==> src/rtl/cpu_pkg.sv <==
// Shared CPU definitions: fetch-stage state encoding, reset/trap vectors and next-PC selects.
package cpu_pkg;

    typedef enum logic {
        FETCH = 1'b0,
        EXEC  = 1'b1
    } state_e;

    localparam logic [31:0] RESET_PC_DEFAULT   = 32'h0000_0000;
    localparam logic [31:0] EXC_VECTOR_DEFAULT = 32'h0000_0080;

    typedef enum logic [1:0] {
        NPC_SEQ = 2'd0,
        NPC_BR  = 2'd1,
        NPC_J   = 2'd2,
        NPC_JR  = 2'd3
    } npc_sel_e;

    // Redirect priority: jr > jump > branch > sequential.
    function automatic npc_sel_e npc_select(input logic jr, input logic jump, input logic br);
        if (jr) begin
            return NPC_JR;
        end else if (jump) begin
            return NPC_J;
        end else if (br) begin
            return NPC_BR;
        end
        return NPC_SEQ;
    endfunction

endpackage

==> src/rtl/next_pc_sel.sv <==
// Combinational next-PC multiplexer with word-alignment check on the chosen target.
module next_pc_sel
    import cpu_pkg::*;
(
    input  logic [31:0] pc_plus4,
    input  logic [25:0] instr_index,
    input  logic [31:0] ext_imm,
    input  logic [31:0] jr_target,
    input  npc_sel_e    sel,
    output logic [31:0] next_pc,
    output logic        misaligned
);

    logic [31:0] br_target;
    logic [31:0] j_target;

    // Word offset; the two top immediate bits fall off the shift.
    assign br_target = pc_plus4 + (ext_imm << 2);
    assign j_target  = {pc_plus4[31:28], instr_index, 2'b00};

    // Select the target and flag any target that is not word aligned.
    always_comb begin
        next_pc = pc_plus4;
        case (sel)
            NPC_SEQ: next_pc = pc_plus4;
            NPC_BR:  next_pc = br_target;
            NPC_J:   next_pc = j_target;
            NPC_JR:  next_pc = jr_target;
            default: next_pc = pc_plus4;
        endcase
        misaligned = (next_pc[1:0] != 2'b00);
    end

endmodule

==> src/rtl/pc_fetch_unit.sv <==
// PC register, instruction fetch handshake, instruction register and misaligned-target trap.
module pc_fetch_unit
    import cpu_pkg::*;
#(
    parameter logic [31:0] RESET_PC   = RESET_PC_DEFAULT,
    parameter logic [31:0] EXC_VECTOR = EXC_VECTOR_DEFAULT
) (
    input  logic        clk,
    input  logic        reset_n,
    output logic        imem_req,
    output logic [31:0] imem_addr,
    input  logic        imem_ready,
    input  logic [31:0] imem_rdata,
    output logic [31:0] instr,
    output logic        instr_valid,
    output logic [31:0] pc,
    output logic [31:0] pc_plus4,
    input  logic        commit,
    input  logic        branch_taken,
    input  logic [31:0] ext_imm,
    input  logic        jump,
    input  logic        jr,
    input  logic [31:0] jr_target,
    output logic        misalign,
    output logic [31:0] epc
);

    state_e      state_q;
    logic [31:0] pc_q;
    logic [31:0] instr_q;
    logic [31:0] epc_q;
    logic        misalign_q;

    npc_sel_e    sel;
    logic [31:0] next_pc;
    logic        misaligned;

    assign pc_plus4 = pc_q + 32'd4;
    assign sel      = npc_select(jr, jump, branch_taken);

    next_pc_sel u_next_pc_sel (
        .pc_plus4    (pc_plus4),
        .instr_index (instr_q[25:0]),
        .ext_imm     (ext_imm),
        .jr_target   (jr_target),
        .sel         (sel),
        .next_pc     (next_pc),
        .misaligned  (misaligned)
    );

    // Fetch/execute sequencing, PC update on commit and trap capture.
    always_ff @(posedge clk) begin
        if (!reset_n) begin
            state_q    <= FETCH;
            pc_q       <= RESET_PC;
            instr_q    <= 32'h0;
            epc_q      <= 32'h0;
            misalign_q <= 1'b0;
        end else begin
            misalign_q <= 1'b0;
            case (state_q)
                FETCH: begin
                    if (imem_ready) begin
                        instr_q <= imem_rdata;
                        state_q <= EXEC;
                    end
                end
                EXEC: begin
                    if (commit) begin
                        state_q <= FETCH;
                        if (misaligned) begin
                            pc_q       <= EXC_VECTOR;
                            epc_q      <= next_pc;
                            misalign_q <= 1'b1;
                        end else begin
                            pc_q <= next_pc;
                        end
                    end
                end
                default: state_q <= FETCH;
            endcase
        end
    end

    assign imem_req    = (state_q == FETCH);
    assign instr_valid = (state_q == EXEC);
    assign imem_addr   = pc_q;
    assign pc          = pc_q;
    assign instr       = instr_q;
    assign epc         = epc_q;
    assign misalign    = misalign_q;

endmodule
==> config.mk <==
export PLATFORM = ihp-sg13g2
export DESIGN_NAME = pc_fetch_unit
export DESIGN_NICKNAME = d
export VERILOG_FILES = /design/src/rtl/cpu_pkg.sv /design/src/rtl/next_pc_sel.sv /design/src/rtl/pc_fetch_unit.sv
export SDC_FILE = /design/constraint.sdc
export NUM_CORES = 1
export LEC_CHECK = 0
export ABC_AREA = 1
export BUFFER_PORTS_ARGS = -buffer_cell sg13g2_buf_2
export CAP_MARGIN = 20
export CORE_MARGIN = 24
export CORE_UTILIZATION = 30
export CTS_BUF_LIST = sg13g2_buf_8
export CTS_CLUSTER_DIAMETER = 30
export DETAILED_ROUTE_END_ITERATION = 6
export SLEW_MARGIN = 20
export SYNTH_ARGS = -nofsm -noshare
export SYNTH_HDL_FRONTEND = slang
export SYNTH_HIERARCHICAL = 1
export SYNTH_SLANG_ARGS = --single-unit
export TNS_END_PERCENT = 100
==> constraint.sdc <==
create_clock -name clk -period 4.36 [get_ports clk]
set_input_delay 0.654 -clock clk [delete_from_list [all_inputs] [get_ports clk]]
set_output_delay 0.654 -clock clk [all_outputs]
set_load 0.02 [all_outputs]
==> flow_summary_export.csv, run 1 <==
group,metric,value,unit
clock_tree,cts.sinks,98,
floorplan,ios,266,
timing,finalClockSkew,0.00796,ns
floorplan,die_x,249,microns
outcome,status,"complete, but fails checks",
finish,final_area,0.0156,sq mm
outcome,violations,"fanout limit",
yosys,netlist_area,0.0122,sq mm
yosys,synth.area.top_cells,"dfrbpq_1 (39%), a21oi_1 (9.9%), nand2_1 (9.0%), o21ai_1 (6.3%), inv_1 (6.2%)",
finish,drive_gt1_frac,0.245,
timing,fanout_violations,1,
finish,area_growth_syn_to_layout,28.1,%
drt,ant_nets,0,
yosys,yosysTopAreaCell,"dfrbpq_1",
hold_path,hold_start,"instr[30]$_SDFFE_PN0P_",
global_route,antenna_found_initial,0,
yosys,synth_most_common_cell,"nand2_1",
pwr,switching_power,560,uW
yosys,ys_ff_latch,98,
global_route,grt.overflow.total,0,
floorplan,core,0.0395,sq mm
timing,tns,0,ns
timing,worstMarginPinSlew,0.503,ns
pwr,internal_power,1730,uW
drt,first_pass_iters,6,
finish,multi_input_area,0.00597,sq mm
drt,routedWlPerCell,27.9,microns
job,drv_cap,0,
drt,wl,37900,microns
global_route,grt_max_degree,17,
placed_design,placed_cell_area,0.0151,sq mm
finish,nets,1447,
critical_path,crit_path_start_kind,"register",
clock_tree,cts_buffers,17,
clock_tree,cts-resized-gates,0,
yosys,synth_warnings,4,
drt,num_vias,7269,
yosys,yosysTopAreaCellShare,0.395,
timing,rsz0062_at_grt,"false",
floorplan,dieArea,0.0622,sq mm
yosys,ys_seq_area_frac,0.395,
timing,slew_violations,0,
pwr,ir_worst_vdd,2.04,mV
clock_tree,htreeDepth,4,
placed_design,dp_hpwl,32200,microns
clock_tree,tritoncts,"done",
yosys,synth.top_cells.by_count,"nand2_1 (150), inv_1 (138), a21oi_1 (133)",
pwr,p_clk_frac,0.240,
critical_path,cp.required,3.71,ns
placed_design,place_congestion,0.563,
critical_path,crit_arrival,3.21,ns
floorplan,start_util,0.308,
finish,register_area,0.00480,sq mm
clock_tree,cts-root-buf,"buf_8",
floorplan,num_rows,52,
timing,period_minus_slack,3.86,ns
floorplan,chipHeight,249,microns
timing,hold_ws,0.329,ns
clock_tree,clockBufferDepth,2,
pwr,power_leakage,1.55,uW
pwr,comb_power_share,0.185,
yosys,synth-main-ff-cell,"dfrbpq_1",
floorplan,tap_cells,0,
timing,slew_headroom,0.799,
pwr,swShare,0.244,
drt,via_per_inst,5.36,
hold_path,hold_class,"register to register",
pwr,p_per_area,147,mW/mm^2
global_route,grt_pass1_wl,54200,microns
yosys,postSynthCellCount,981,
placed_design,portBuffers,263,
timing,setup-violations-final,0,
critical_path,critPathKind,"register to output pin",
critical_path,crit_start,"imem_addr[2]$_SDFFE_PN0P_",
critical_path,end_kind,"output pin",
global_route,grt_usage,0.0788,
critical_path,crit_fanout,6,
timing,post-route-period-util,0.886,
global_route,grt_pass1_vias,7307,
timing,max_freq,259,MHz
critical_path,r2r-start,"imem_addr[2]$_SDFFE_PN0P_",
clock_tree,clk_pin_slew,0.03,ns
drt,drtIter0Drc,319,
yosys,syn_area_per_cell,12.4,sq um
drt,remaining_drc_errors,0,
finish,nFillCells,2641,
pwr,p_seq_frac,0.575,
finish,insertedDiodeCount,0,
timing,hold_violations,0,
clock_tree,clk_latency,0.24,ns
yosys,yosysUniqueCellTypes,28,
==> critical path: stages (launching register included) <==
cell      delay (ns)
dfrbpq_1        0.26
nand2_2         0.10
nor3_2          0.20
nand4_1         0.17
buf_4           0.12
nor3_2          0.17
nand4_1         0.29
nor3_2          0.16
nand4_1         0.28
nor3_2          0.23
nand4_1         0.23
buf_1           0.14
nor3_1          0.19
nand3_1         0.12
nand2_1         0.05
nand2_1         0.11
buf_2           0.15
==> cell families after synthesis <==
kind of cell,after synthesis,synth area share
AO/OA/AOI/OAI,230,0.175
flip-flops,98,0.395
other,1,0.000597
XOR/XNOR,21,0.0251
buffers and inverters,219,0.113
AND/OR/NAND/NOR,412,0.291
==> worst paths after layout <==
check                               endpoint  slack (ns)  depth (start not counted)
setup / recovery                pc_plus4[30]        0.50                         16
hold / removal        instr[30]$_SDFFE_PN0P_        0.33                          2
setup reg to reg  imem_addr[31]$_SDFFE_PN0P_        0.53                         26
hold reg to reg       instr[30]$_SDFFE_PN0P_        0.33                          2
==> metrics by stage <==
stage	setup slack, ns	total power (uW)	instances	utilization
6_report	0.495	2290	1356	0.394
5_1_grt	0.101	2400	1356	0.394
4_1_cts	0.370	2310	1355	0.394
3_5_place_dp	0.465	1760	1324	0.382
3_3_place_gp	0.554	1750	1324	0.382
2_1_floorplan	1.08	1580	1078	-
==> what timing repair did <==
item,CTS,global route
setup buffers,0,1
setup endpoints to repair,0,2
hold buffers,0,0
==> cell type report <==
| class | instances | area share |
|---|---|---|
| Multi-Input combinational cell | 663 | 0.383 |
| Clock inverter | 14 | 0.00489 |
| Inverter | 139 | 0.0487 |
| Tie cell | 98 | 0.0457 |
| Timing Repair Buffer | 327 | 0.183 |
| Clock buffer | 17 | 0.0257 |
| Sequential cell | 98 | 0.308 |
==> registers in the layout (all words and copies together), names as in the netlist <==
signal / count
instr_valid: 1
imem_addr: 32
instr: 32
epc: 32
misalign: 1
==> per-layer routing <==
layer / up-vias / wire, microns / global-route usage
Metal1: 3874 / - / -
Metal2: 3228 / 19800 / 0.192
Metal3: 167 / 16900 / 0.130
Metal4: 0 / 1110 / 0
Metal5: - / 0 / 0
==> power groups by stage <==
stage                     combinational, uW  sequential [uW]  clock, uW
after CTS                               426             1320        568
after floorplan                         232             1350          0
after detailed placement                425             1330          0
final                                   424             1320        550
after global routing                    470             1320        600
after global placement                  419             1330          0
==> layout by cell type (no fill, tap or decap) <==
| cell type | instances |
|---|---|
| a21oi_1 | 133 |
| buf_2 | 263 |
| buf_8 | 17 |
| nor2_1 | 81 |
| nor3_2 | 5 |
| tiehi | 98 |
| nand2b_2 | 4 |
| nand3_1 | 30 |
| nand2_2 | 32 |
| nand4_1 | 29 |
| nor2b_1 | 13 |
| buf_1 | 63 |
| a221oi_1 | 4 |
| o21ai_1 | 84 |
| xnor2_1 | 11 |
| nand2b_1 | 3 |
| and2_1 | 3 |
| inv_1 | 152 |
| or2_1 | 6 |
| dfrbpq_1 | 98 |
| a22oi_1 | 7 |
| nor3_1 | 37 |
| a21o_1 | 2 |
| buf_4 | 1 |
| nand2_1 | 150 |
| inv_2 | 1 |
| xor2_1 | 10 |
| or2_2 | 9 |
| nand3b_1 | 10 |
(Power assumes the default switching activity.)
==> run 2: changes to the inputs <==
CELL_PAD_IN_SITES_DETAIL_PLACEMENT = 0   (was default)
CELL_PAD_IN_SITES_GLOBAL_PLACEMENT = 1   (was default)
CTS_CLUSTER_SIZE = 6   (was default)
PLACE_DENSITY_LB_ADDON = 0.1   (was default)
SYNTH_HIERARCHICAL = default   (was 1)
==> flow_summary_export.csv, run 2 <==
group,metric,value,unit
global_route,antenna_found_initial,0,
floorplan,num_rows,51,
critical_path,cp_slowest_cell,"dfrbpq_1",
pwr,p_seq_frac,0.610,
pwr,switching_power,435,uW
critical_path,r2r-end,"imem_addr[29]$_SDFFE_PN0P_",
timing,finalClockSkew,0.00428,ns
timing,period_minus_slack,3.97,ns
yosys,postSynthCellCount,931,
floorplan,dieArea,0.0600,sq mm
drt,first_pass_iters,4,
global_route,grt_usage,0.0774,
drt,drtIter0Drc,201,
clock_tree,cts-root-buf,"buf_8",
yosys,netlist_area,0.0116,sq mm
placed_design,dp_hpwl,30600,microns
pwr,p_per_area,138,mW/mm^2
floorplan,start_util,0.307,
critical_path,crit_arrival,3.32,ns
timing,worstMarginPinSlew,0.638,ns
job,drv_cap,0,
drt,remaining_drc_errors,0,
drt,via_per_inst,5.07,
yosys,ys_seq_area_frac,0.404,
yosys,synthMuxAreaShare,0,
pwr,power_leakage,1.47,uW
yosys,yosysTopAreaCell,"dfrbpq_1",
timing,slew_headroom,0.746,
placed_design,place_congestion,0.552,
finish,insertedDiodeCount,0,
yosys,synth_compound_area_frac,0.177,
outcome,violations,"fanout limit",
critical_path,crit_start,"imem_addr[4]$_SDFFE_PN0P_",
clock_tree,cts_buffers,17,
yosys,yosysTopAreaCellShare,0.404,
yosys,yosysUniqueCellTypes,31,
clock_tree,htreeDepth,4,
clock_tree,clk_pin_slew,0.03,ns
finish,nets,1396,
global_route,grt.overflow.total,0,
outcome,status,"complete, but fails checks",
critical_path,crit_path_start_kind,"register",
finish,layout_common_cells,"buf_2 (257), inv_1 (145), nand2_1 (135)",
yosys,synth-simple-area-share,0.263,
placed_design,portBuffers,257,
pwr,internal_power,1630,uW
global_route,grt_max_degree,17,
timing,max_freq,252,MHz
finish,layout_commonest_cell,"buf_2",
timing,setup-violations-final,0,
critical_path,cp-endpoint,"pc_plus4[31]",
critical_path,critPathKind,"register to output pin",
drt,wl,35700,microns
finish,drive_gt1_frac,0.249,
clock_tree,clockBufferDepth,2,
global_route,grt_pass1_wl,51900,microns
clock_tree,clk_latency,0.24,ns
critical_path,crit_fanout,5,
timing,slew_violations,0,
timing,hold_violations,0,
yosys,synth_comb_area_leader,"simple AND/OR/NAND/NOR gates",
finish,area_growth_syn_to_layout,28.7,%
floorplan,chipHeight,245,microns
critical_path,max_stage_delay,0.24,ns
finish,nFillCells,2623,
hold_path,hold_class,"register to register",
drt,ant_nets,0,
clock_tree,cts.sinks,96,
yosys,synth_xor_area_frac,0.0312,
timing,rsz0062_at_grt,"false",
critical_path,path_common_cell,"nor2_2",
yosys,synth.top_cells.by_count,"inv_1 (145), nand2_1 (135), o21ai_1 (100)",
pwr,p_clk_frac,0.253,
timing,tns,0,ns
yosys,ys_ff_latch,96,
timing,fanout_violations,1,
critical_path,cp.required,3.71,ns
critical_path,end_kind,"output pin",
placed_design,placed_cell_area,0.0145,sq mm
floorplan,core,0.0379,sq mm
global_route,grt_pass1_vias,6975,
yosys,syn_area_per_cell,12.5,sq um
pwr,comb_power_share,0.136,
pwr,ir_worst_vdd,4.59,mV
critical_path,r2r-start,"imem_addr[4]$_SDFFE_PN0P_",
yosys,synth_most_common_cell,"inv_1",
pwr,swShare,0.210,
yosys,synth.area.top_cells,"dfrbpq_1 (40%), nand2_1 (8.4%), o21ai_1 (7.8%), inv_1 (6.8%), a21oi_1 (5.9%)",
yosys,synth-main-ff-cell,"dfrbpq_1",
timing,post-route-period-util,0.911,
clock_tree,tritoncts,"done",
floorplan,die_x,245,microns
timing,hold_ws,0.309,ns
critical_path,r2r_slack,0.71,ns
drt,routedWlPerCell,27.7,microns
floorplan,tap_cells,0,
yosys,synth_warnings,1,
critical_path,rr_worst_depth,37,
drt,num_vias,6541,
floorplan,ios,266,
clock_tree,cts_hold_buf,0,
finish,final_area,0.0150,sq mm
-- run 2: cell count changes after synthesis, sizes merged, moves of 12 or more --
| cell | delta |
|---|---|
| or2 | -14 |
| a21oi | -57 |
| nand4 | -27 |
| nor3 | -33 |
| nand3 | +18 |
| o21ai | +16 |
| xnor2 | +12 |
| inv | +18 |
| nand2 | -33 |
| nor2 | +15 |
| a22oi | +13 |
-- run 2: cells by family (layout without fill, tap and decap cells) --
logic type | after synthesis | after routing
XOR/XNOR | 25 | 25
AND/OR/NAND/NOR | 365 | 365
AO/OA/AOI/OAI | 214 | 214
buffers and inverters | 229 | 489
flip-flops | 96 | 96
other | 2 | 102
-- run 2: worst max-delay path: cells and delay by family (launching register included) --
kind | cells | cell delay [ns]
buffers and inverters | 12 | 0.69
DFF | 1 | 0.24
and+or+nand+nor | 20 | 2.03
xor gates and xnor gates | 1 | 0.13
-- run 2: timing repair --
item / in CTS / in global routing
setup buffers: 0 / 9
endpoints found under the setup margin: 0 / 4
gates resized for setup: 0 / 2
-- run 2: layout make-up --
class	instances	area, sq um	area share
Inverter	157	876	0.0585
Clock buffer	17	401	0.0268
Sequential cell	96	4710	0.314
Tie cell	102	740	0.0494
Timing Repair Buffer	315	2760	0.184
Multi-Input combinational cell	604	5490	0.367
-- run 2: worst min-delay path by stage --
stage | start | endpoint | depth (start not counted)
6_report | epc[0]$_SDFFE_PN0P_ | epc[0]$_SDFFE_PN0P_ | 2
5_1_grt | epc[0]$_SDFFE_PN0P_ | epc[0]$_SDFFE_PN0P_ | 2
2_1_floorplan | epc[0]$_SDFFE_PN0P_ | epc[0]$_SDFFE_PN0P_ | 2
3_3_place_gp | epc[0]$_SDFFE_PN0P_ | epc[0]$_SDFFE_PN0P_ | 2
3_5_place_dp | epc[0]$_SDFFE_PN0P_ | epc[0]$_SDFFE_PN0P_ | 2
4_1_cts | epc[0]$_SDFFE_PN0P_ | epc[0]$_SDFFE_PN0P_ | 2
-- run 2: power by group through the flow --
stage               Clock (uW)  Sequential, uW  Combinational [uW]
finish                     524            1260                 282
global route               581            1270                 316
CTS                        545            1260                 286
detailed placement           0            1280                 285
global placement             0            1280                 285
floorplan                    0            1290                 145
-- run 2: metrics by stage --
| stage | worst slack, ns | utilization | total power, uW | cells |
|---|---|---|---|---|
| 5_1_grt | 0.0153 | 0.395 | 2160 | 1291 |
| 4_1_cts | 0.119 | 0.393 | 2100 | 1282 |
| 6_report | 0.387 | 0.395 | 2070 | 1291 |
| 2_1_floorplan | 0.929 | - | 1440 | 1031 |
| 3_5_place_dp | 0.404 | 0.382 | 1560 | 1265 |
| 3_3_place_gp | 0.411 | 0.382 | 1560 | 1265 |
-- run 2: per-layer routing --
layer,vias up,GRT usage,wire [microns]
Metal1,3627,-,-
Metal2,2868,0.175,18400
Metal3,44,0.138,17200
Metal4,2,0.0000708,137
Metal5,-,0,7
==> run 3: changes to the inputs <==
CORE_UTILIZATION = 35   (was 30)
SLEW_MARGIN = default   (was 20)
clock period = 4.7 ns   (was 4.36 ns; I/O delays follow)
==> flow_summary_export.csv, run 3 (synthesis results as in run 2) <==
group,metric,value,unit
outcome,status,"complete, but fails checks",
outcome,violations,"fanout limit",
floorplan,ios,266,
clock_tree,tritoncts,"done",
critical_path,critPathKind,"register to output pin",
pwr,internal_power,1510,uW
timing,period_minus_slack,4.22,ns
placed_design,dp_hpwl,29600,microns
finish,insertedDiodeCount,0,
pwr,comb_power_share,0.136,
pwr,p_seq_frac,0.613,
floorplan,core,0.0323,sq mm
critical_path,max_stage_delay,0.27,ns
timing,tns,0,ns
clock_tree,cts_setup_buffers,0,
clock_tree,cts.sinks,96,
critical_path,crit_fanout,7,
drt,first_pass_iters,4,
clock_tree,cts-root-buf,"buf_8",
global_route,grt_max_degree,17,
timing,post-route-period-util,0.898,
placed_design,portBuffers,257,
job,drv_cap,0,
global_route,antenna_found_initial,0,
clock_tree,clockBufferDepth,2,
placed_design,placedCellCount,1264,
pwr,p_total,1910,uW
pwr,ir_worst_vdd,2.87,mV
critical_path,worst-path-buf-inv,11,
pwr,power_leakage,1.14,uW
timing,worstMarginPinSlew,0.431,ns
finish,instances_no_fill,1281,
global_route,grt_pass1_wl,49200,microns
timing,slew_violations,0,
hold_path,hold_class,"register to register",
placed_design,dp_slack,0.696,ns
clock_tree,cts-resized-gates,0,
floorplan,num_rows,47,
drt,wl,34700,microns
global_route,grt_pass1_vias,6807,
drt,remaining_drc_errors,0,
finish,layout_common_cells,"buf_2 (257), inv_1 (145), nand2_1 (135)",
timing,setup_slack,0.479,ns
finish,layout_commonest_cell,"buf_2",
placed_design,place_congestion,0.549,
critical_path,crit_arrival,3.52,ns
timing,hold_ws,0.305,ns
timing,hold_violations,0,
pwr,swShare,0.207,
floorplan,tap_cells,0,
timing,finalClockSkew,0.00666,ns
floorplan,dieArea,0.0530,sq mm
critical_path,critPathTopFamily,"simple AND/OR/NAND/NOR gates",
clock_tree,clk_pin_slew,0.04,ns
global_route,grt.overflow.total,0,
critical_path,path_common_cell,"nor2_2",
finish,nets,1386,
drt,num_vias,6558,
timing,setup-violations-final,0,
critical_path,end_kind,"output pin",
clock_tree,cts_buffers,17,
timing,slew_headroom,0.828,
critical_path,crit_path_start_kind,"register",
timing,rsz0062_at_grt,"false",
drt,drtIter0Drc,283,
finish,area_growth_syn_to_layout,28.0,%
floorplan,start_util,0.360,
finish,drive_gt1_frac,0.249,
pwr,p_clk_frac,0.251,
clock_tree,clk_latency,0.24,ns
drt,ant_nets,0,
pwr,p_per_area,128,mW/mm^2
pwr,switching_power,397,uW
timing,fanout_violations,1,
critical_path,cp.required,3.99,ns
drt,via_per_inst,5.12,
floorplan,die_x,230,microns
floorplan,chipHeight,230,microns
critical_path,cp_slowest_cell,"dfrbpq_1",
global_route,grt_usage,0.0851,
clock_tree,htreeDepth,4,
clock_tree,cts_hold_buf,0,
timing,max_freq,237,MHz
drt,routedWlPerCell,27.1,microns
-- run 3: changes by cell type in the layout (fill, tap and decap cells not counted) --
cell | before | now
dfrbpq_1 | 94 | 96
dfrbpq_2 | 2 | 0
buf_1 | 57 | 48
buf_4 | 1 | 0
-- run 3: layout make-up --
type / count / area (sq um)
Inverter: 157 / 876
Timing Repair Buffer: 305 / 2680
Tie cell: 102 / 740
Multi-Input combinational cell: 604 / 5490
Sequential cell: 96 / 4700
Fill cell: 2103 / 17400
Clock buffer: 17 / 401
-- run 3: layer usage --
metal   GRT usage  wire, microns  part of all wire
Metal2      0.201          17900              0.52
Metal3      0.145          16300              0.47
Metal5          0              0                 0
Metal4          0            431             0.012
-- run 3: per-stage QoR --
step	utilization	instance area, sq um
floorplan	-	12400
finish	0.461	14900
CTS	0.461	14900
global route	0.461	14900
detailed placement	0.448	14500
global placement	0.448	14500
-- run 3: path summary, 6_finish.rpt --
kind | start | end | slack (ns) | cells past startpoint
min reg2reg | epc[0]$_SDFFE_PN0P_ | epc[0]$_SDFFE_PN0P_ | 0.30 | 2
min | epc[0]$_SDFFE_PN0P_ | epc[0]$_SDFFE_PN0P_ | 0.30 | 2
max reg2reg | imem_addr[3]$_SDFFE_PN0P_ | imem_addr[31]$_SDFFE_PN0P_ | 0.94 | 38
max | imem_addr[3]$_SDFFE_PN0P_ | pc_plus4[31] | 0.48 | 32
-- run 3: tightest hold or removal path, delay by kind of cell (launching register included) --
| family | cells | cell delay, ns |
|---|---|---|
| and+or+nand+nor | 1 | 0.04 |
| DFF | 1 | 0.18 |
| AOI/OAI and AO/OA | 1 | 0.05 |
-- run 3: power groups by stage --
stage / sequential (uW) / combinational [uW] / clock (uW)
after global routing: 1180 / 290 / 529
after floorplan: 1200 / 134 / 0
after detailed placement: 1180 / 262 / 0
after CTS: 1170 / 263 / 497
final: 1170 / 260 / 480
after global placement: 1180 / 261 / 0
